This design was run with a modified .lib file in place of the original IHP SG13G2 PDK's. Gate delays, capacitances and power were changed (see the excerpt below), so these are not the results of the original IHP SG13G2. The PDK's .lef, .gds and wire RC files are unchanged.

`src/rtl/control_sequencer_if.sv`:
```
// Control-word bundle between the sequencer and the datapath.
// Carries opcode/flags/step_en in and every strobe out.
interface control_sequencer_if;
   logic       step_en;
   logic [3:0] ir_opcode;
   logic       flag_c;
   logic       flag_z;
   logic       pc_enable;
   logic       pc_load;
   logic       oe_pc;
   logic       load_mar;
   logic       oe_ram;
   logic       load_ram;
   logic       load_ir;
   logic       oe_ir;
   logic       load_a;
   logic       oe_a;
   logic       load_b;
   logic       oe_alu;
   logic       alu_sub;
   logic       load_flags;
   logic       load_out;
   logic       halt;

   modport master (
      input  step_en, ir_opcode, flag_c, flag_z,
      output pc_enable, pc_load, oe_pc, load_mar,
      output oe_ram, load_ram, load_ir, oe_ir,
      output load_a, oe_a, load_b, oe_alu,
      output alu_sub, load_flags, load_out, halt
   );

   modport slave (
      output step_en, ir_opcode, flag_c, flag_z,
      input  pc_enable, pc_load, oe_pc, load_mar,
      input  oe_ram, load_ram, load_ir, oe_ir,
      input  load_a, oe_a, load_b, oe_alu,
      input  alu_sub, load_flags, load_out, halt
   );
endinterface

```
`src/rtl/control_sequencer.sv`:
```
// Microcode step sequencer for an 8-bit bus CPU.
// Step counter + halted flag; control word decoded combinationally.
module control_sequencer (
   input  logic                        i_clk,
   input  logic                        i_reset,
   control_sequencer_if.master         io_ctl
);

   typedef enum logic [2:0] {
      S0 = 3'd0,
      S1 = 3'd1,
      S2 = 3'd2,
      S3 = 3'd3,
      S4 = 3'd4
   } step_t;

   localparam logic [3:0] OP_NOP = 4'd0;
   localparam logic [3:0] OP_LDA = 4'd1;
   localparam logic [3:0] OP_ADD = 4'd2;
   localparam logic [3:0] OP_SUB = 4'd3;
   localparam logic [3:0] OP_STA = 4'd4;
   localparam logic [3:0] OP_LDI = 4'd5;
   localparam logic [3:0] OP_JMP = 4'd6;
   localparam logic [3:0] OP_JC  = 4'd7;
   localparam logic [3:0] OP_JZ  = 4'd8;
   localparam logic [3:0] OP_OUT = 4'd14;
   localparam logic [3:0] OP_HLT = 4'd15;

   step_t r_step;
   step_t w_step_nxt;
   logic  r_halted;
   logic  w_halted_nxt;

   logic w_pc_enable, w_pc_load, w_oe_pc, w_load_mar;
   logic w_oe_ram, w_load_ram, w_load_ir, w_oe_ir;
   logic w_load_a, w_oe_a, w_load_b, w_oe_alu;
   logic w_alu_sub, w_load_flags, w_load_out, w_halt;
   logic w_len4, w_len5;

   assign w_len4 = (io_ctl.ir_opcode == OP_LDA)
                || (io_ctl.ir_opcode == OP_STA);
   assign w_len5 = (io_ctl.ir_opcode == OP_ADD)
                || (io_ctl.ir_opcode == OP_SUB);

   // State register: reset wins over halt and step_en.
   always_ff @(posedge i_clk) begin
      if (i_reset) begin
         r_step   <= S0;
         r_halted <= 1'b0;
      end else begin
         r_step   <= w_step_nxt;
         r_halted <= w_halted_nxt;
      end
   end

   // Next step: advance only when enabled and not halted.
   always_comb begin
      w_step_nxt   = r_step;
      w_halted_nxt = r_halted;
      if (!r_halted && io_ctl.step_en) begin
         case (r_step)
            S0: w_step_nxt = S1;
            S1: w_step_nxt = S2;
            S2: begin
               if (io_ctl.ir_opcode == OP_HLT)
                  w_halted_nxt = 1'b1;
               else if (w_len4 || w_len5)
                  w_step_nxt = S3;
               else
                  w_step_nxt = S0;
            end
            S3: w_step_nxt = w_len5 ? S4 : S0;
            S4: w_step_nxt = S0;
            default: w_step_nxt = S0;
         endcase
      end
   end

   // Control word decode; everything low while reset is held.
   always_comb begin
      w_pc_enable  = 1'b0;
      w_pc_load    = 1'b0;
      w_oe_pc      = 1'b0;
      w_load_mar   = 1'b0;
      w_oe_ram     = 1'b0;
      w_load_ram   = 1'b0;
      w_load_ir    = 1'b0;
      w_oe_ir      = 1'b0;
      w_load_a     = 1'b0;
      w_oe_a       = 1'b0;
      w_load_b     = 1'b0;
      w_oe_alu     = 1'b0;
      w_alu_sub    = 1'b0;
      w_load_flags = 1'b0;
      w_load_out   = 1'b0;
      w_halt       = 1'b0;
      if (i_reset) begin
         w_halt = 1'b0;
      end else if (r_halted) begin
         w_halt = 1'b1;
      end else begin
         case (r_step)
            S0: begin
               w_oe_pc    = 1'b1;
               w_load_mar = 1'b1;
            end
            S1: begin
               w_oe_ram    = 1'b1;
               w_load_ir   = 1'b1;
               w_pc_enable = 1'b1;
            end
            S2: begin
               case (io_ctl.ir_opcode)
                  OP_LDA, OP_ADD, OP_SUB, OP_STA: begin
                     w_oe_ir    = 1'b1;
                     w_load_mar = 1'b1;
                  end
                  OP_LDI: begin
                     w_oe_ir  = 1'b1;
                     w_load_a = 1'b1;
                  end
                  OP_OUT: begin
                     w_oe_a     = 1'b1;
                     w_load_out = 1'b1;
                  end
                  OP_JMP: begin
                     w_oe_ir   = 1'b1;
                     w_pc_load = 1'b1;
                  end
                  OP_JC: begin
                     w_oe_ir   = io_ctl.flag_c;
                     w_pc_load = io_ctl.flag_c;
                  end
                  OP_JZ: begin
                     w_oe_ir   = io_ctl.flag_z;
                     w_pc_load = io_ctl.flag_z;
                  end
                  OP_NOP, OP_HLT: w_halt = 1'b0;
                  default:        w_halt = 1'b0;
               endcase
            end
            S3: begin
               if (io_ctl.ir_opcode == OP_LDA) begin
                  w_oe_ram = 1'b1;
                  w_load_a = 1'b1;
               end else if (w_len5) begin
                  w_oe_ram = 1'b1;
                  w_load_b = 1'b1;
               end else if (io_ctl.ir_opcode == OP_STA) begin
                  w_oe_a     = 1'b1;
                  w_load_ram = 1'b1;
               end
            end
            S4: begin
               if (w_len5) begin
                  w_oe_alu     = 1'b1;
                  w_load_a     = 1'b1;
                  w_load_flags = 1'b1;
                  w_alu_sub    = (io_ctl.ir_opcode == OP_SUB);
               end
            end
            default: w_halt = 1'b0;
         endcase
      end
   end

   assign io_ctl.pc_enable  = w_pc_enable;
   assign io_ctl.pc_load    = w_pc_load;
   assign io_ctl.oe_pc      = w_oe_pc;
   assign io_ctl.load_mar   = w_load_mar;
   assign io_ctl.oe_ram     = w_oe_ram;
   assign io_ctl.load_ram   = w_load_ram;
   assign io_ctl.load_ir    = w_load_ir;
   assign io_ctl.oe_ir      = w_oe_ir;
   assign io_ctl.load_a     = w_load_a;
   assign io_ctl.oe_a       = w_oe_a;
   assign io_ctl.load_b     = w_load_b;
   assign io_ctl.oe_alu     = w_oe_alu;
   assign io_ctl.alu_sub    = w_alu_sub;
   assign io_ctl.load_flags = w_load_flags;
   assign io_ctl.load_out   = w_load_out;
   assign io_ctl.halt       = w_halt;

endmodule
```
`src/flat_wrapper.sv`:
```
// flat-port wrapper written by rule: the top's interface ports become plain ports
module control_sequencer_flat 
  (i_clk, i_reset, io_ctl_step_en, io_ctl_ir_opcode, io_ctl_flag_c, io_ctl_flag_z, io_ctl_pc_enable, io_ctl_pc_load, io_ctl_oe_pc, io_ctl_load_mar, io_ctl_oe_ram, io_ctl_load_ram, io_ctl_load_ir, io_ctl_oe_ir, io_ctl_load_a, io_ctl_oe_a, io_ctl_load_b, io_ctl_oe_alu, io_ctl_alu_sub, io_ctl_load_flags, io_ctl_load_out, io_ctl_halt);
  control_sequencer_if io_ctl_i ();
  input  logic i_clk;
  input  logic i_reset;
  input wire logic [$bits(io_ctl_i.step_en)-1:0] io_ctl_step_en;
  input wire logic [$bits(io_ctl_i.ir_opcode)-1:0] io_ctl_ir_opcode;
  input wire logic [$bits(io_ctl_i.flag_c)-1:0] io_ctl_flag_c;
  input wire logic [$bits(io_ctl_i.flag_z)-1:0] io_ctl_flag_z;
  output wire logic [$bits(io_ctl_i.pc_enable)-1:0] io_ctl_pc_enable;
  output wire logic [$bits(io_ctl_i.pc_load)-1:0] io_ctl_pc_load;
  output wire logic [$bits(io_ctl_i.oe_pc)-1:0] io_ctl_oe_pc;
  output wire logic [$bits(io_ctl_i.load_mar)-1:0] io_ctl_load_mar;
  output wire logic [$bits(io_ctl_i.oe_ram)-1:0] io_ctl_oe_ram;
  output wire logic [$bits(io_ctl_i.load_ram)-1:0] io_ctl_load_ram;
  output wire logic [$bits(io_ctl_i.load_ir)-1:0] io_ctl_load_ir;
  output wire logic [$bits(io_ctl_i.oe_ir)-1:0] io_ctl_oe_ir;
  output wire logic [$bits(io_ctl_i.load_a)-1:0] io_ctl_load_a;
  output wire logic [$bits(io_ctl_i.oe_a)-1:0] io_ctl_oe_a;
  output wire logic [$bits(io_ctl_i.load_b)-1:0] io_ctl_load_b;
  output wire logic [$bits(io_ctl_i.oe_alu)-1:0] io_ctl_oe_alu;
  output wire logic [$bits(io_ctl_i.alu_sub)-1:0] io_ctl_alu_sub;
  output wire logic [$bits(io_ctl_i.load_flags)-1:0] io_ctl_load_flags;
  output wire logic [$bits(io_ctl_i.load_out)-1:0] io_ctl_load_out;
  output wire logic [$bits(io_ctl_i.halt)-1:0] io_ctl_halt;
  assign io_ctl_i.step_en = io_ctl_step_en;
  assign io_ctl_i.ir_opcode = io_ctl_ir_opcode;
  assign io_ctl_i.flag_c = io_ctl_flag_c;
  assign io_ctl_i.flag_z = io_ctl_flag_z;
  assign io_ctl_pc_enable = io_ctl_i.pc_enable;
  assign io_ctl_pc_load = io_ctl_i.pc_load;
  assign io_ctl_oe_pc = io_ctl_i.oe_pc;
  assign io_ctl_load_mar = io_ctl_i.load_mar;
  assign io_ctl_oe_ram = io_ctl_i.oe_ram;
  assign io_ctl_load_ram = io_ctl_i.load_ram;
  assign io_ctl_load_ir = io_ctl_i.load_ir;
  assign io_ctl_oe_ir = io_ctl_i.oe_ir;
  assign io_ctl_load_a = io_ctl_i.load_a;
  assign io_ctl_oe_a = io_ctl_i.oe_a;
  assign io_ctl_load_b = io_ctl_i.load_b;
  assign io_ctl_oe_alu = io_ctl_i.oe_alu;
  assign io_ctl_alu_sub = io_ctl_i.alu_sub;
  assign io_ctl_load_flags = io_ctl_i.load_flags;
  assign io_ctl_load_out = io_ctl_i.load_out;
  assign io_ctl_halt = io_ctl_i.halt;
  control_sequencer u_core (.i_clk(i_clk), .i_reset(i_reset), .io_ctl(io_ctl_i));
endmodule
```
`config.mk`:
```
export PLATFORM = ihp-sg13g2
export DESIGN_NAME = control_sequencer_flat
export DESIGN_NICKNAME = d
export VERILOG_FILES = /design/src/rtl/control_sequencer_if.sv /design/src/rtl/control_sequencer.sv /design/src/flat_wrapper.sv
export SDC_FILE = /design/constraint.sdc
export NUM_CORES = 1
export LEC_CHECK = 0
export ABC_AREA = 1
export ABC_CLOCK_PERIOD_IN_PS = 1200
export BUFFER_PORTS_ARGS = -buffer_cell sg13g2_buf_2
export CORE_AREA = 20 20 83 86
export CTS_CLUSTER_DIAMETER = 200
export CTS_CLUSTER_SIZE = 8
export DETAILED_ROUTE_END_ITERATION = 6
export DIE_AREA = 0 0 103 106
export LIB_FILES = /design/modified/sg13g2_stdcell_typ_1p20V_25C.lib
export SLEW_MARGIN = 20
export SYNTH_ARGS = -nofsm -noshare
export SYNTH_HDL_FRONTEND = slang
export SYNTH_SLANG_ARGS = --single-unit
```
`constraint.sdc`:
```
create_clock -name i_clk -period 1.2 [get_ports i_clk]
set_input_delay 0.24 -clock i_clk [delete_from_list [all_inputs] [get_ports i_clk]]
set_output_delay 0.24 -clock i_clk [all_outputs]
set_load 0.02 [all_outputs]
```
`ihp-sg13g2_excerpts/config.mk`:
```
# From ihp-sg13g2/config.mk (excerpt)
# A value set with ?= is a default, which the design's own settings replace.
export DONT_USE_CELLS += \
sg13g2_lgcp_1 \
sg13g2_sighold \
sg13g2_slgcp_1 \
sg13g2_dfrbp_2
export MIN_ROUTING_LAYER    ?= Metal2
export MAX_ROUTING_LAYER    ?= Metal5
```
`ihp-sg13g2_excerpts/tech.lef`:
```
# From ihp-sg13g2/lef/sg13g2_tech.lef (excerpt)
LAYER Metal1
  TYPE ROUTING ;
  DIRECTION HORIZONTAL ;
  PITCH 0.42 ;
  WIDTH 0.16 ;
END Metal1
LAYER Metal2
  TYPE ROUTING ;
  DIRECTION VERTICAL ;
  PITCH 0.48 ;
  WIDTH 0.20 ;
END Metal2
LAYER Metal3
  TYPE ROUTING ;
  DIRECTION HORIZONTAL ;
  PITCH 0.42 ;
  WIDTH 0.20 ;
END Metal3
LAYER Metal4
  TYPE ROUTING ;
  DIRECTION VERTICAL ;
  PITCH 0.48 ;
  WIDTH 0.20 ;
END Metal4
LAYER Metal5
  TYPE ROUTING ;
  DIRECTION HORIZONTAL ;
  PITCH 0.42 ;
  WIDTH 0.20 ;
END Metal5
# From ihp-sg13g2/lef/sg13g2_stdcell.lef (excerpt)
SITE CoreSite
  CLASS CORE ;
  SIZE 0.48 BY 3.78 ;
END CoreSite
```
`ihp-sg13g2_excerpts/setRC.tcl`:
```
# From ihp-sg13g2/setRC.tcl (excerpt)
# kohm/um and pF/um, for estimates until the routed wires are extracted.
set_layer_rc -layer Metal2 -resistance 2.53519E-03 -capacitance 1.69121E-04
set_layer_rc -layer Metal3 -resistance 1.54329E-03 -capacitance 1.82832E-04
set_layer_rc -layer Metal4 -resistance 6.31424E-04 -capacitance 1.66454E-04
set_layer_rc -layer Metal5 -resistance 6.84051E-04 -capacitance 8.57431E-05
set_wire_rc -signal -resistance 2.07259E-03 -capacitance 1.73072E-04
set_wire_rc -clock -resistance 2.48603E-03 -capacitance 1.44812E-04
```
`ihp-sg13g2_excerpts/modified/cells.lib`:
```
/* modified .lib (not the original values) */
/* An excerpt, not the whole library; the values are the modified ones that the flow read. It holds,
   for a selection of cell families, the type with the most total area after synthesis of run 1. It
   also covers part of the worst setup path after synthesis of run 1. Some of that path's arcs have
   their delay table, with only the index points near the path's slews and loads. The other tables
   are samples, cut to their first index points. Everything else is left out. */
/* /design/modified/sg13g2_stdcell_typ_1p20V_25C.lib (modified) */
library (sg13g2_stdcell_typ_1p20V_25C) {
  delay_model : table_lookup;
  capacitive_load_unit (1,pf);
  leakage_power_unit : "1pW";
  time_unit : "1ns";
  voltage_unit : "1V";
  nom_voltage : 1.2;
  power_lut_template (POWER_7x7ds1) {
    variable_1 : input_transition_time;
    variable_2 : total_output_net_capacitance;
  }
  lu_table_template (TIMING_DELAY_7x7ds1) {
    variable_1 : input_net_transition;
    variable_2 : total_output_net_capacitance;
  }
  power_lut_template (passive_POWER_7x1ds1) {
    variable_1 : input_transition_time;
  }
  cell (sg13g2_a21oi_1) {
    area : 9.072;
    cell_leakage_power : 302.219;
    pin (Y) {
      direction : "output";
      function : "!((A1*A2)+B1)";
      timing () {
        related_pin : "A1";
        timing_sense : negative_unate;
        timing_type : combinational;
        cell_rise (TIMING_DELAY_7x7ds1) {
          index_1 ("0.0186, 0.0966, 0.174");
          index_2 ("0.001, 0.0234");
          values ( \
            "0.0431574, 0.164407", \
            "0.066836, 0.194269", \
            "0.0797977, 0.219376" \
          );
        }
      }
    }
    pin (A1) {
      direction : "input";
      capacitance : 0.00256183;
      rise_capacitance : 0.00253803;
      fall_capacitance : 0.00258563;
    }
    pin (A2) {
      direction : "input";
      capacitance : 0.00259207;
      rise_capacitance : 0.00263145;
      fall_capacitance : 0.00255269;
    }
    pin (B1) {
      direction : "input";
      capacitance : 0.00244655;
      rise_capacitance : 0.00250648;
      fall_capacitance : 0.00238662;
    }
  }
  cell (sg13g2_buf_1) {
    area : 7.2576;
    cell_leakage_power : 260.348;
    pin (X) {
      direction : "output";
      function : "A";
      timing () {
        related_pin : "A";
        timing_sense : positive_unate;
        timing_type : combinational;
        cell_rise (TIMING_DELAY_7x7ds1) {
          index_1 ("0.0186, 0.0966, 0.174");
          index_2 ("0.001, 0.0234, 0.039");
          values ( \
            "0.0263415, 0.061117, 0.0842122", \
            "0.0439764, 0.0790908, 0.102224", \
            "0.0550076, 0.0905129, 0.113602" \
          );
        }
      }
    }
    pin (A) {
      direction : "input";
      capacitance : 0.00178808;
      rise_capacitance : 0.00181126;
      fall_capacitance : 0.0017649;
    }
  }
  cell (sg13g2_dfrbpq_1) {
    area : 48.9888;
    cell_leakage_power : 1215.03;
    pin (Q) {
      direction : "output";
      function : "IQ";
      timing () {
        related_pin : "CLK";
        timing_sense : non_unate;
        timing_type : rising_edge;
        cell_rise (TIMING_DELAY_7x7ds1) {
          index_1 ("0.0186, 0.0966");
          index_2 ("0.001, 0.0234");
          values ( \
            "0.112545, 0.15952", \
            "0.139596, 0.186985" \
          );
        }
      }
    }
    pin (CLK) {
      direction : "input";
      capacitance : 0.0026312;
      rise_capacitance : 0.00282088;
      fall_capacitance : 0.00240989;
      internal_power () {
        rise_power (passive_POWER_7x1ds1) {
          index_1 ("0.0186, 0.0966, 0.174");
          values ( \
            "0.0104945, 0.0101275, 0.0101526" \
          );
        }
      }
    }
    pin (D) {
      direction : "input";
      capacitance : 0.00134864;
      rise_capacitance : 0.00133905;
      fall_capacitance : 0.00135823;
    }
    pin (RESET_B) {
      direction : "input";
      capacitance : 0.00483233;
      rise_capacitance : 0.00484176;
      fall_capacitance : 0.00482446;
    }
    ff (IQ,IQN) {
      clear : "RESET_B'";
      clocked_on : "CLK";
      next_state : "D";
    }
  }
  cell (sg13g2_inv_1) {
    area : 5.4432;
    cell_leakage_power : 134.197;
    pin (Y) {
      direction : "output";
      function : "!(A)";
      timing () {
        related_pin : "A";
        timing_sense : negative_unate;
        timing_type : combinational;
        cell_rise (TIMING_DELAY_7x7ds1) {
          index_1 ("0.0186, 0.0966");
          index_2 ("0.001, 0.0234");
          values ( \
            "0.01748, 0.0721624", \
            "0.0338584, 0.108272" \
          );
        }
      }
      internal_power () {
        related_pin : "A";
        rise_power (POWER_7x7ds1) {
          index_1 ("0.0186, 0.0966, 0.174");
          index_2 ("0.001, 0.0234");
          values ( \
            "0.00221682, 0.00285069", \
            "0.00221616, 0.00249784", \
            "0.00248404, 0.00241652" \
          );
        }
      }
    }
    pin (A) {
      direction : "input";
      capacitance : 0.00321154;
      rise_capacitance : 0.0032695;
      fall_capacitance : 0.0031536;
    }
  }
  cell (sg13g2_nand2_1) {
    area : 7.2576;
    cell_leakage_power : 212.051;
    pin (Y) {
      direction : "output";
      function : "!(A*B)";
    }
    pin (A) {
      direction : "input";
      capacitance : 0.00242418;
      rise_capacitance : 0.00245922;
      fall_capacitance : 0.00238914;
    }
    pin (B) {
      direction : "input";
      capacitance : 0.00250162;
      rise_capacitance : 0.00260067;
      fall_capacitance : 0.00240257;
    }
  }
  cell (sg13g2_nand3_1) {
    area : 9.072;
    pin (Y) {
      direction : "output";
      function : "!(A*B*C)";
      timing () {
        related_pin : "A";
        timing_sense : negative_unate;
        timing_type : combinational;
        cell_fall (TIMING_DELAY_7x7ds1) {
          index_1 ("0.0186, 0.0966, 0.174");
          index_2 ("0.001, 0.0234, 0.039");
          values ( \
            "0.03119, 0.127973, 0.194047", \
            "0.0492886, 0.154128, 0.220579", \
            "0.0607996, 0.179154, 0.24692" \
          );
        }
      }
    }
    pin (A) {
      direction : "input";
      capacitance : 0.00241901;
      rise_capacitance : 0.00244922;
      fall_capacitance : 0.00238879;
    }
    pin (B) {
      direction : "input";
      capacitance : 0.00252797;
      rise_capacitance : 0.00261652;
      fall_capacitance : 0.00243942;
    }
    pin (C) {
      direction : "input";
      capacitance : 0.0025025;
      rise_capacitance : 0.00260421;
      fall_capacitance : 0.0024008;
    }
  }
  cell (sg13g2_nor2_1) {
    area : 7.2576;
    cell_leakage_power : 189.895;
    pin (Y) {
      direction : "output";
      function : "!(A+B)";
      internal_power () {
        related_pin : "B";
        rise_power (POWER_7x7ds1) {
          index_1 ("0.0186, 0.0966");
          index_2 ("0.001, 0.0234");
          values ( \
            "0.00270526, 0.00321125", \
            "0.00260423, 0.00290449" \
          );
        }
      }
    }
    pin (A) {
      direction : "input";
      capacitance : 0.00240214;
      rise_capacitance : 0.00237962;
      fall_capacitance : 0.00242465;
    }
    pin (B) {
      direction : "input";
      capacitance : 0.00230606;
      rise_capacitance : 0.00236429;
      fall_capacitance : 0.00224782;
    }
  }
  cell (sg13g2_nor2_2) {
    area : 10.8864;
    pin (Y) {
      direction : "output";
      function : "!(A+B)";
      timing () {
        related_pin : "B";
        timing_sense : negative_unate;
        timing_type : combinational;
        cell_rise (TIMING_DELAY_7x7ds1) {
          index_1 ("0.0186, 0.0966, 0.174");
          index_2 ("0.001, 0.0234");
          values ( \
            "0.0164623, 0.0526381", \
            "0.02734, 0.0706183", \
            "0.0329374, 0.0856549" \
          );
        }
      }
    }
    pin (A) {
      direction : "input";
      capacitance : 0.00458462;
      rise_capacitance : 0.0045485;
      fall_capacitance : 0.00462074;
    }
    pin (B) {
      direction : "input";
      capacitance : 0.00442741;
      rise_capacitance : 0.00454338;
      fall_capacitance : 0.00431143;
    }
  }
  cell (sg13g2_nor2b_1) {
    area : 9.072;
    pin (Y) {
      direction : "output";
      function : "!(A+!B_N)";
      timing () {
        related_pin : "B_N";
        timing_sense : positive_unate;
        timing_type : combinational;
        cell_rise (TIMING_DELAY_7x7ds1) {
          index_1 ("0.0966, 0.174");
          index_2 ("0.001, 0.0234");
          values ( \
            "0.0558774, 0.125602", \
            "0.0673042, 0.137125" \
          );
        }
      }
    }
    pin (A) {
      direction : "input";
      capacitance : 0.00230955;
      rise_capacitance : 0.00236793;
      fall_capacitance : 0.00225117;
    }
    pin (B_N) {
      direction : "input";
      capacitance : 0.00179008;
      rise_capacitance : 0.00181394;
      fall_capacitance : 0.00176623;
    }
  }
  cell (sg13g2_nor4_2) {
    area : 21.7728;
    pin (Y) {
      direction : "output";
      function : "!(A+B+C+D)";
      timing () {
        related_pin : "D";
        timing_sense : negative_unate;
        timing_type : combinational;
        cell_rise (TIMING_DELAY_7x7ds1) {
          index_1 ("0.0186, 0.0966");
          index_2 ("0.001, 0.0468");
          values ( \
            "0.0330009, 0.180154", \
            "0.0458647, 0.193731" \
          );
        }
      }
    }
    pin (A) {
      direction : "input";
      capacitance : 0.00454952;
      rise_capacitance : 0.00449696;
      fall_capacitance : 0.00460207;
    }
    pin (B) {
      direction : "input";
      capacitance : 0.00451656;
      rise_capacitance : 0.00450285;
      fall_capacitance : 0.00453026;
    }
    pin (C) {
      direction : "input";
      capacitance : 0.00448093;
      rise_capacitance : 0.00450312;
      fall_capacitance : 0.00445874;
    }
    pin (D) {
      direction : "input";
      capacitance : 0.00437184;
      rise_capacitance : 0.00451776;
      fall_capacitance : 0.00422592;
    }
  }
  cell (sg13g2_tiehi) {
    area : 7.2576;
    cell_leakage_power : 81.2925;
    pin (L_HI) {
      direction : "output";
      function : "1";
    }
  }
}
```
# results with the modified .lib
# --- Word level (Yosys, flattened, before mapping) ---
# Index checks and enable logic that the tools add are counted.
classes:
  addsub: 0
  multipliers: 0
  n_div: 0
  order_cmp: 0
  eq_ne: 15
  shifts: 0
  n_mux: 58
  n_bitwise: 0
  reduce_logical: 10
ops:
  columns: ["cell", "count"]
  rows:
  - ["2-to-1 mux 1 bit", 48]
  - ["== test 4 x 3 -> 1 bit (second input constant)", 4]
  - ["== test 4 bit (second input constant)", 3]
  - ["one-hot mux 3 bit (4 select lines)", 1]
  - ["one-hot mux 1 bit (3 select lines)", 3]
  - ["== test 4 x 2 -> 1 bit (second input constant)", 2]
  - ["== test 3 x 2 -> 1 bit (second input constant)", 2]
  - ["2-to-1 mux 3 bit", 2]
  - ["one-hot mux 1 bit (2 select lines)", 3]
  - ["OR reduction 6 bit", 1]
  - ["== test 4 x 1 -> 1 bit (second input constant)", 1]
  - ["OR reduction 4 bit", 1]
  - ["== test 3 x 1 -> 1 bit (second input constant)", 1]
  - ["== test 3 bit (second input constant)", 1]
  - ["logical NOT 3 bit", 1]
  - ["logical OR 1 bit", 3]
  - ["AND reduction 3 bit", 1]
  - ["2-to-1 mux 2 bit", 1]
  - ["inequality test 2 bit (second input constant)", 1]
  - ["AND reduction 2 bit", 1]
  - ["logical AND 1 bit", 1]
  - ["logical NOT 1 bit", 1]
totals:
  ff_bits: 4
  latchBits: 0
  mem_bits_rw: 0
  romBits: 0
  inputBits: 9
  out_inout_bits: 16
  wordCells: 85
  mem_count: 0

# --- Longest topological paths before layout ---
# Gate-level depths: netlist of run 1.
logic_depth:
  ltp_word: 7
  ltp_mapped: 8
  ltp_nobuf: 8

# --- Least setup slack after synthesis of run 1 ---
# Ideal clock, no wire load.
synth_timing:
  path_kind: "input to output"
  startpoint: "input i_reset"
  endpoint: "output io_ctl_alu_sub"
  arrival_time_ns: 0.568
  t_required_ns: 0.960
  setup_slack_ns: 0.392
  stages: 4
  n_path_buf: 0
  path_cell_list: "nor2_2 -> nand3_1 -> nor4_2 -> nor2b_1"
synth_between:
  elab_chain_cells: 1
synth_rtl:
  columns: ["element", "line_no", "source"]
  rows:
  - ["from (decl)", "flat_wrapper.sv:6", "input logic i_reset;"]
  - ["2-to-1 mux 1 bit", "control_sequencer.sv:97", "if (i_reset) begin"]
  - ["to (decl)", "flat_wrapper.sv:23", "output wire logic [$bits(io_ctl_i.alu_sub)-1:0] io_ctl_alu_sub;"]
# No other way between the ends.

# --- Worst setup path in the final report of run 1 ---
layout_timing:
  startpoint: "input i_reset"
  endpoint: "output io_ctl_oe_a"
layout_between:
  elab_chain_cells: 1
layout_rtl:
  columns: ["element", "line_no", "source"]
  rows:
  - ["2-to-1 mux 1 bit", "control_sequencer.sv:97", null]
  - ["to (decl)", "flat_wrapper.sv:20", "output wire logic [$bits(io_ctl_i.oe_a)-1:0] io_ctl_oe_a;"]
# No other way between the ends.

# --- Cells and area after synthesis of run 1, for the excerpt's cell types ---
synth_cells_by_type:
  columns: ["lib_cell", "count", "total_area_um2"]
  rows:
  - ["dfrbpq_1", 4, 196.0]
  - ["nor2_1", 23, 166.9]
  - ["inv_1", 14, 76.2]
  - ["nand2_1", 9, 65.3]
  - ["nor4_2", 3, 65.3]
  - ["nand3_1", 5, 45.4]
  - ["nor2b_1", 5, 45.4]
  - ["a21oi_1", 4, 36.3]
  - ["nor2_2", 2, 21.8]
  - ["buf_1", 2, 14.5]
  - ["tiehi", 1, 7.3]
  - ["types not in the excerpt (7)", 14, 141.5]
  - ["all cells", 86, 881.8]

# --- Worst setup path after synthesis of run 1, arc by arc ---
# Ideal clock, no wire load.
synth_path_start:
  path_kind: "input to output"
  port_arrival_ns: 0.2400
synth_arcs:
  columns: ["lib_cell", "arc", "edges", "input_transition_ns", "output_load_pF", "arc_delay_ns", "t_out_ns"]
  rows:
  - ["nor2_2", "B to Y", "fall to rise", 0.0000, 0.0156, 0.0364, 0.2764]
  - ["nand3_1", "A to Y", "rise to fall", 0.0434, 0.0042, 0.0513, 0.3276]
  - ["nor4_2", "D to Y", "fall to rise", 0.0451, 0.0260, 0.1178, 0.4455]
  - ["nor2b_1", "B_N to Y", "rise to rise", 0.1459, 0.0200, 0.1224, 0.5678]
synth_path_end:
  arrival_time_ns: 0.5678
  t_required_ns: 0.9600
  setup_slack_ns: 0.3922

# results with the modified .lib
==> metrics.yaml, run 1 <==
yosys:
  synth_area_leaders: "dfrbpq_1, nor2_1, inv_1, nand2_1, nor4_2"
  yosysTopAreaCell: "dfrbpq_1"
  seq_area_frac_synth_pct: 22.2
  ys_seq_elements: 4
  syn-mean-instance-area_um2: 10.3
  synth_warnings: 1
  syn_area_um2: 882
  synth_cells: 86
  synth_cell_type_count: 18
  yosysTopAreaCellShare_pct: 22.2
timing:
  tightest_slew_ns: 0.113
  fin_crit_sh_pct: 68.7
  skew_ns: 0.00252
  fmax_mhz: 1210
  setup_tns_ns: 0
  finalCriticalPeriod_ns: 0.824
  rsz0062_at_grt: "false"
  drv_slew: 0
  drv_fanout: 0
  hold_viol: 0
  holdWs_ns: 0.256
  setup_viol: 0
  slew-limit-headroom_pct: 95.5
setup_path:
  worstSetupPathType: "input port to primary output"
  arrival_ns: 0.58
  crit_fanout: 5
  cp.required_ns: 0.96
  critPathLaunchType: "input port"
  end_kind: "primary output"
routing:
  first_iter_violations: 47
  vias_per_cell: 5.03
  totalWireLength_um: 2270
  route.detailed.drc: 0
  drtAntennaViolNets: 0
  wire_per_inst_um: 19.9
  vias: 573
  dr.pass1.iters: 4
clock_network:
  holdBufCountCts: 0
  cts_tree: "done"
  cts.path.max_buffers: 2
  clock-sinks: 4
  clock_latency_ns: 0.07
  post_cts_resized: 0
  clk_pin_slew_ns: 0.02
  post-cts-setup-buffer-count: 0
  htreeDepth: 1
  cts_made_buffers: 3
  root_buffer: "buf_2"
global_route:
  grt_first_pass_wirelength_um: 3460
  grt_pass1_vias: 560
  overflow: 0
  grt_max_degree: 7
  grt_use_total_pct: 2.92
  grt_antenna_before_repair: 0
power:
  p_leak_nw: 246
  worst_ir_drop_vdd_uv: 2760
  powerDensity_mw_per_mm2: 320
worst_hold_path:
  hp-class: "flip-flop to flip-flop"
run_status:
  status: "finished clean"
finish:
  stdcell_count: 114
  nets: 125
  drive_above_1_share_pct: 32.5
  antenna_cells: 0
  final_common_cell: "buf_2"
  area_growth_pct: 28.6
  most-common-layout-cells: "buf_2, nor2_1, inv_1"
placement:
  dp_hpwl_um: 2020
  dp_cells: 111
  gp_congestion: 0.532
  io_buffers: 24
job:
  drv_cap: 0
floorplan:
  fp.dieH_um: 106
  die-area_mm2: 0.0109
  die_x_um: 103
  coreArea_mm2: 0.00377
  n_tap_cell: 0
  num_rows: 16
  ios: 25
  start_util_pct: 23.4
-- path summary, 6_finish.rpt --
check | to | from | slack (ns) | depth (start not counted)
max | io_ctl_oe_a | i_reset | 0.38 | 7
min | u_core.r_halted | u_core.r_halted | 0.26 | 2
max reg2reg | u_core.r_step[1] | u_core.r_step[1] | 0.65 | 7
min reg2reg | u_core.r_halted | u_core.r_halted | 0.26 | 2
-- cell families (layout without fill, tap and decap cells) --
kind of cell / after synthesis / in the layout / share of synthesized area, %
other: 1 / 4 / 0.823
and+or+nand+nor: 59 / 59 / 60.5
buffers and inverters: 18 / 43 / 12.3
DFF: 4 / 4 / 22.2
AOI/OAI and AO/OA: 4 / 4 / 4.12
-- metrics by stage --
step	worst slack, ns	power, mW	instance area, um^2	utilization (%)
6_report	0.376	0.363	1130	30.0
5_1_grt	0.315	0.378	1130	30.0
4_1_cts	0.368	0.363	1130	30.0
3_5_place_dp	0.371	0.276	1110	29.3
3_3_place_gp	0.367	0.275	1110	29.3
2_1_floorplan	0.392	0.240	904	-
-- layer usage --
metal	GRT usage, %	vias to the layer above	routed length, um
Metal1	-	324	-
Metal5	0	-	0
Metal3	4.15	10	890
Metal2	8.14	239	1330
Metal4	0	0	44
-- cell usage after synthesis --
| library cell | instances |
|---|---|
| nor3_2 | 1 |
| nand2_1 | 9 |
| inv_2 | 1 |
| nor3_1 | 7 |
| nor4_2 | 3 |
| nor4_1 | 1 |
| nor2_2 | 2 |
| tiehi | 1 |
| a21oi_1 | 4 |
| buf_1 | 2 |
| inv_4 | 1 |
| dfrbpq_1 | 4 |
| inv_1 | 14 |
| nand4_1 | 1 |
| nor2_1 | 23 |
| nor2b_1 | 5 |
| nand3_1 | 5 |
| nand2_2 | 2 |
-- report_power, final --
group / switching, mW / total [mW] / internal (mW)
combinational: 0.0497 / 0.0908 / 0.0410
clock: 0.0315 / 0.0879 / 0.0562
sequential: 0.00590 / 0.185 / 0.179
-- flip-flops by register name, indices dropped and copies added (netlist names) --
signal           count
u_core.r_halted      1
u_core.r_step        3
-- worst max-delay path: stages --
cell     delay (ns)
buf_2          0.04
nor2_2         0.05
nand3_1        0.09
nor4_2         0.07
nor2_1         0.03
inv_2          0.02
buf_2          0.05
-- layout make-up --
| type | instances | area, um^2 |
|---|---|---|
| Inverter | 16 | 94.3 |
| Tie cell | 4 | 29.0 |
| Fill cell | 276 | 2640 |
| Timing Repair Buffer | 24 | 218 |
| Clock buffer | 3 | 27.2 |
| Multi-Input combinational cell | 63 | 570 |
| Sequential cell | 4 | 196 |
(Power assumes the default switching activity.)
==> run 2, diff against run 1 <==
--- a/config.mk
+++ b/config.mk
@@ -6,7 +6,7 @@
 export NUM_CORES = 1
 export LEC_CHECK = 0
 export ABC_AREA = 1
-export ABC_CLOCK_PERIOD_IN_PS = 1200
+export ABC_CLOCK_PERIOD_IN_PS = 800
 export BUFFER_PORTS_ARGS = -buffer_cell sg13g2_buf_2
 export CORE_AREA = 20 20 83 86
 export CTS_CLUSTER_DIAMETER = 200
==> constraint.sdc (replaced) <==
create_clock -name i_clk -period 0.8 [get_ports i_clk]
set_input_delay 0.16 -clock i_clk [delete_from_list [all_inputs] [get_ports i_clk]]
set_output_delay 0.16 -clock i_clk [all_outputs]
set_load 0.02 [all_outputs]
# results with the modified .lib
==> run 2 against run 1 <==
  * Sequential cell count unchanged
  * Register-to-register slack got worse by 0.39 ns
  * Clock-buffer cell count is the same
  * Clock power is 49% higher
  * Design area unchanged
  * Global-route usage rose by 0.087 points
==> metrics.yaml, run 2 (same netlist as run 1, synthesis figures left out) <==
run_status:
  status: "finished clean"
clock_network:
  clock-sinks: 4  # unchanged
  post_cts_resized: 0  # unchanged
  holdBufCountCts: 0  # unchanged
  root_buffer: "buf_2"
  post-cts-setup-buffer-count: 0  # unchanged
  cts_made_buffers: 3  # unchanged
  clk_pin_slew_ns: 0.01  # about the same
  clock_latency_ns: 0.07  # about the same
  htreeDepth: 1  # unchanged
  cts.path.max_buffers: 2  # unchanged
  cts_tree: "done"
floorplan:
  num_rows: 16  # unchanged
  coreArea_mm2: 0.00377  # unchanged
  die-area_mm2: 0.0109  # unchanged
  start_util_pct: 23.4  # unchanged
  n_tap_cell: 0  # unchanged
  fp.dieH_um: 106  # unchanged
  die_x_um: 103  # unchanged
  ios: 25  # unchanged
global_route:
  grt_use_total_pct: 3.01  # +0.087 points
  grt_first_pass_wirelength_um: 3590  # +3.7%
  grt_antenna_before_repair: 0  # unchanged
  grt_max_degree: 7  # unchanged
  grt_pass1_vias: 576  # +2.9%
  overflow: 0  # unchanged
setup_path:
  crit_chain: "inv_4 -> nor3_2 -> nand2_2 -> nor4_2 -> nor2_1 -> inv_2 -> buf_2"
  worstSetupPathType: "flip-flop to primary output"
  cpLargestDelayFamily: "simple AND/OR/NAND/NOR gates"
  cpMaxStageDelayCell: "dfrbpq_1"
  critPathMaxStageDelay_ns: 0.18  # +0.09 ns
  arrival_ns: 0.56  # -0.02 ns
  cp_num_buf_inv: 3  # unchanged
  end_kind: "primary output"
  critPathLaunchType: "flip-flop"
  cp.required_ns: 0.64  # -0.32 ns
  crit_fanout: 6  # +1
timing:
  slew-limit-headroom_pct: 95.8  # +0.25 points
  fin_crit_sh_pct: 90.0
  rsz0062_at_grt: "false"
  finalCriticalPeriod_ns: 0.720
  skew_ns: 0.00159  # -0.000932 ns
  tightest_slew_ns: 0.106  # -0.00616 ns
  fmax_mhz: 1390
  drv_fanout: 0  # unchanged
  hold_viol: 0  # unchanged
  setup_tns_ns: 0  # unchanged
  drv_slew: 0  # unchanged
  setup_viol: 0  # unchanged
finish:
  num-fill-cells: 275  # -0.36%
  final_common_cell: "buf_2"
  area_growth_pct: 28.6  # unchanged
  drive_above_1_share_pct: 32.5  # unchanged
  nets: 125  # unchanged
  most-common-layout-cells: "buf_2, nor2_1, inv_1"
  largest_reg_flops: 3  # unchanged
  register_area_um2: 196  # unchanged
  fin_area_mm2: 0.00113  # unchanged
  antenna_cells: 0  # unchanged
  multi_input_area_um2: 570  # unchanged
  top_register: "u_core.r_step"
  reg_top3: "u_core.r_step: 3 flops, u_core.r_halted: 1 flops"
routing:
  route.detailed.drc: 0  # unchanged
  vias_per_cell: 5.16  # +2.6%
  drtAntennaViolNets: 0  # unchanged
  vias: 588  # +2.6%
  wire_per_inst_um: 19.9  # +0.13%
  first_iter_violations: 61  # +30%
  totalWireLength_um: 2270  # +0.13%
  dr.pass1.iters: 4  # unchanged
power:
  p_leak_nw: 247  # +0.68%
  powerDensity_mw_per_mm2: 480  # +50%
  worst_ir_drop_vdd_uv: 3660  # +32%
placement:
  io_buffers: 24  # unchanged
  gp_congestion: 0.532  # about the same
  post_dp_cell_area_mm2: 0.00111  # unchanged
  dp_hpwl_um: 2010  # -0.39%
job:
  drv_cap: 0  # unchanged
worst_hold_path:
  hp-class: "input port to flip-flop"
## run 2: cell counts in the layout (fill, tap and decap cells not counted)
No cell type changed its count.
## run 2: worst paths after layout
path / start / to / slack [ns] / cells after the start
setup reg to reg: u_core.r_step[1] / u_core.r_step[1] / 0.26 / 7
hold / removal: i_reset / u_core.r_step[2] / 0.18 / 2
hold reg to reg: u_core.r_halted / u_core.r_halted / 0.26 / 2
setup / recovery: u_core.r_step[1] / io_ctl_oe_a / 0.08 / 7
## run 2: routing by layer
| metal | global-route usage, % | wire (um) | share of wire (%) |
|---|---|---|---|
| Metal2 | 8.51 | 1310 | 58 |
| Metal3 | 4.18 | 905 | 40 |
| Metal4 | 0 | 55 | 2.4 |
| Metal5 | 0 | 0 | 0 |
## run 2: cell type report
cell class	instances	share of cell area (%)
multi-input combinational	63	50.2
timing repair buffer	24	19.2
sequential	4	17.3
inverter	16	8.32
tie	4	2.56
clock buffer	3	2.40
## run 2: worst reg2reg max path, stage by stage, from the launching register on
cell	delay, ns
dfrbpq_1	0.18
inv_4	0.04
nor3_2	0.07
nand2_1	0.04
nand2_1	0.05
nand2_1	0.04
nand2_1	0.02
nor2_1	0.01
## run 2: where the power goes
part           switching (mW)  internal, mW  total, mW
combinational          0.0748        0.0615      0.136
clock                  0.0467        0.0842      0.131
sequential            0.00846         0.268      0.277
total                   0.130         0.414      0.544
## run 2: stage by stage
step	setup WS (ns)	std cells	utilization, %	hold slack (ns)	total power, mW
floorplan	0.152	89	-	0.195	0.360
global placement	0.127	111	29.3	0.243	0.413
detailed placement	0.126	111	29.3	0.247	0.414
CTS	0.0772	114	30.0	0.177	0.548
global route	0.0410	114	30.0	0.181	0.572
finish	0.0799	114	30.0	0.176	0.544
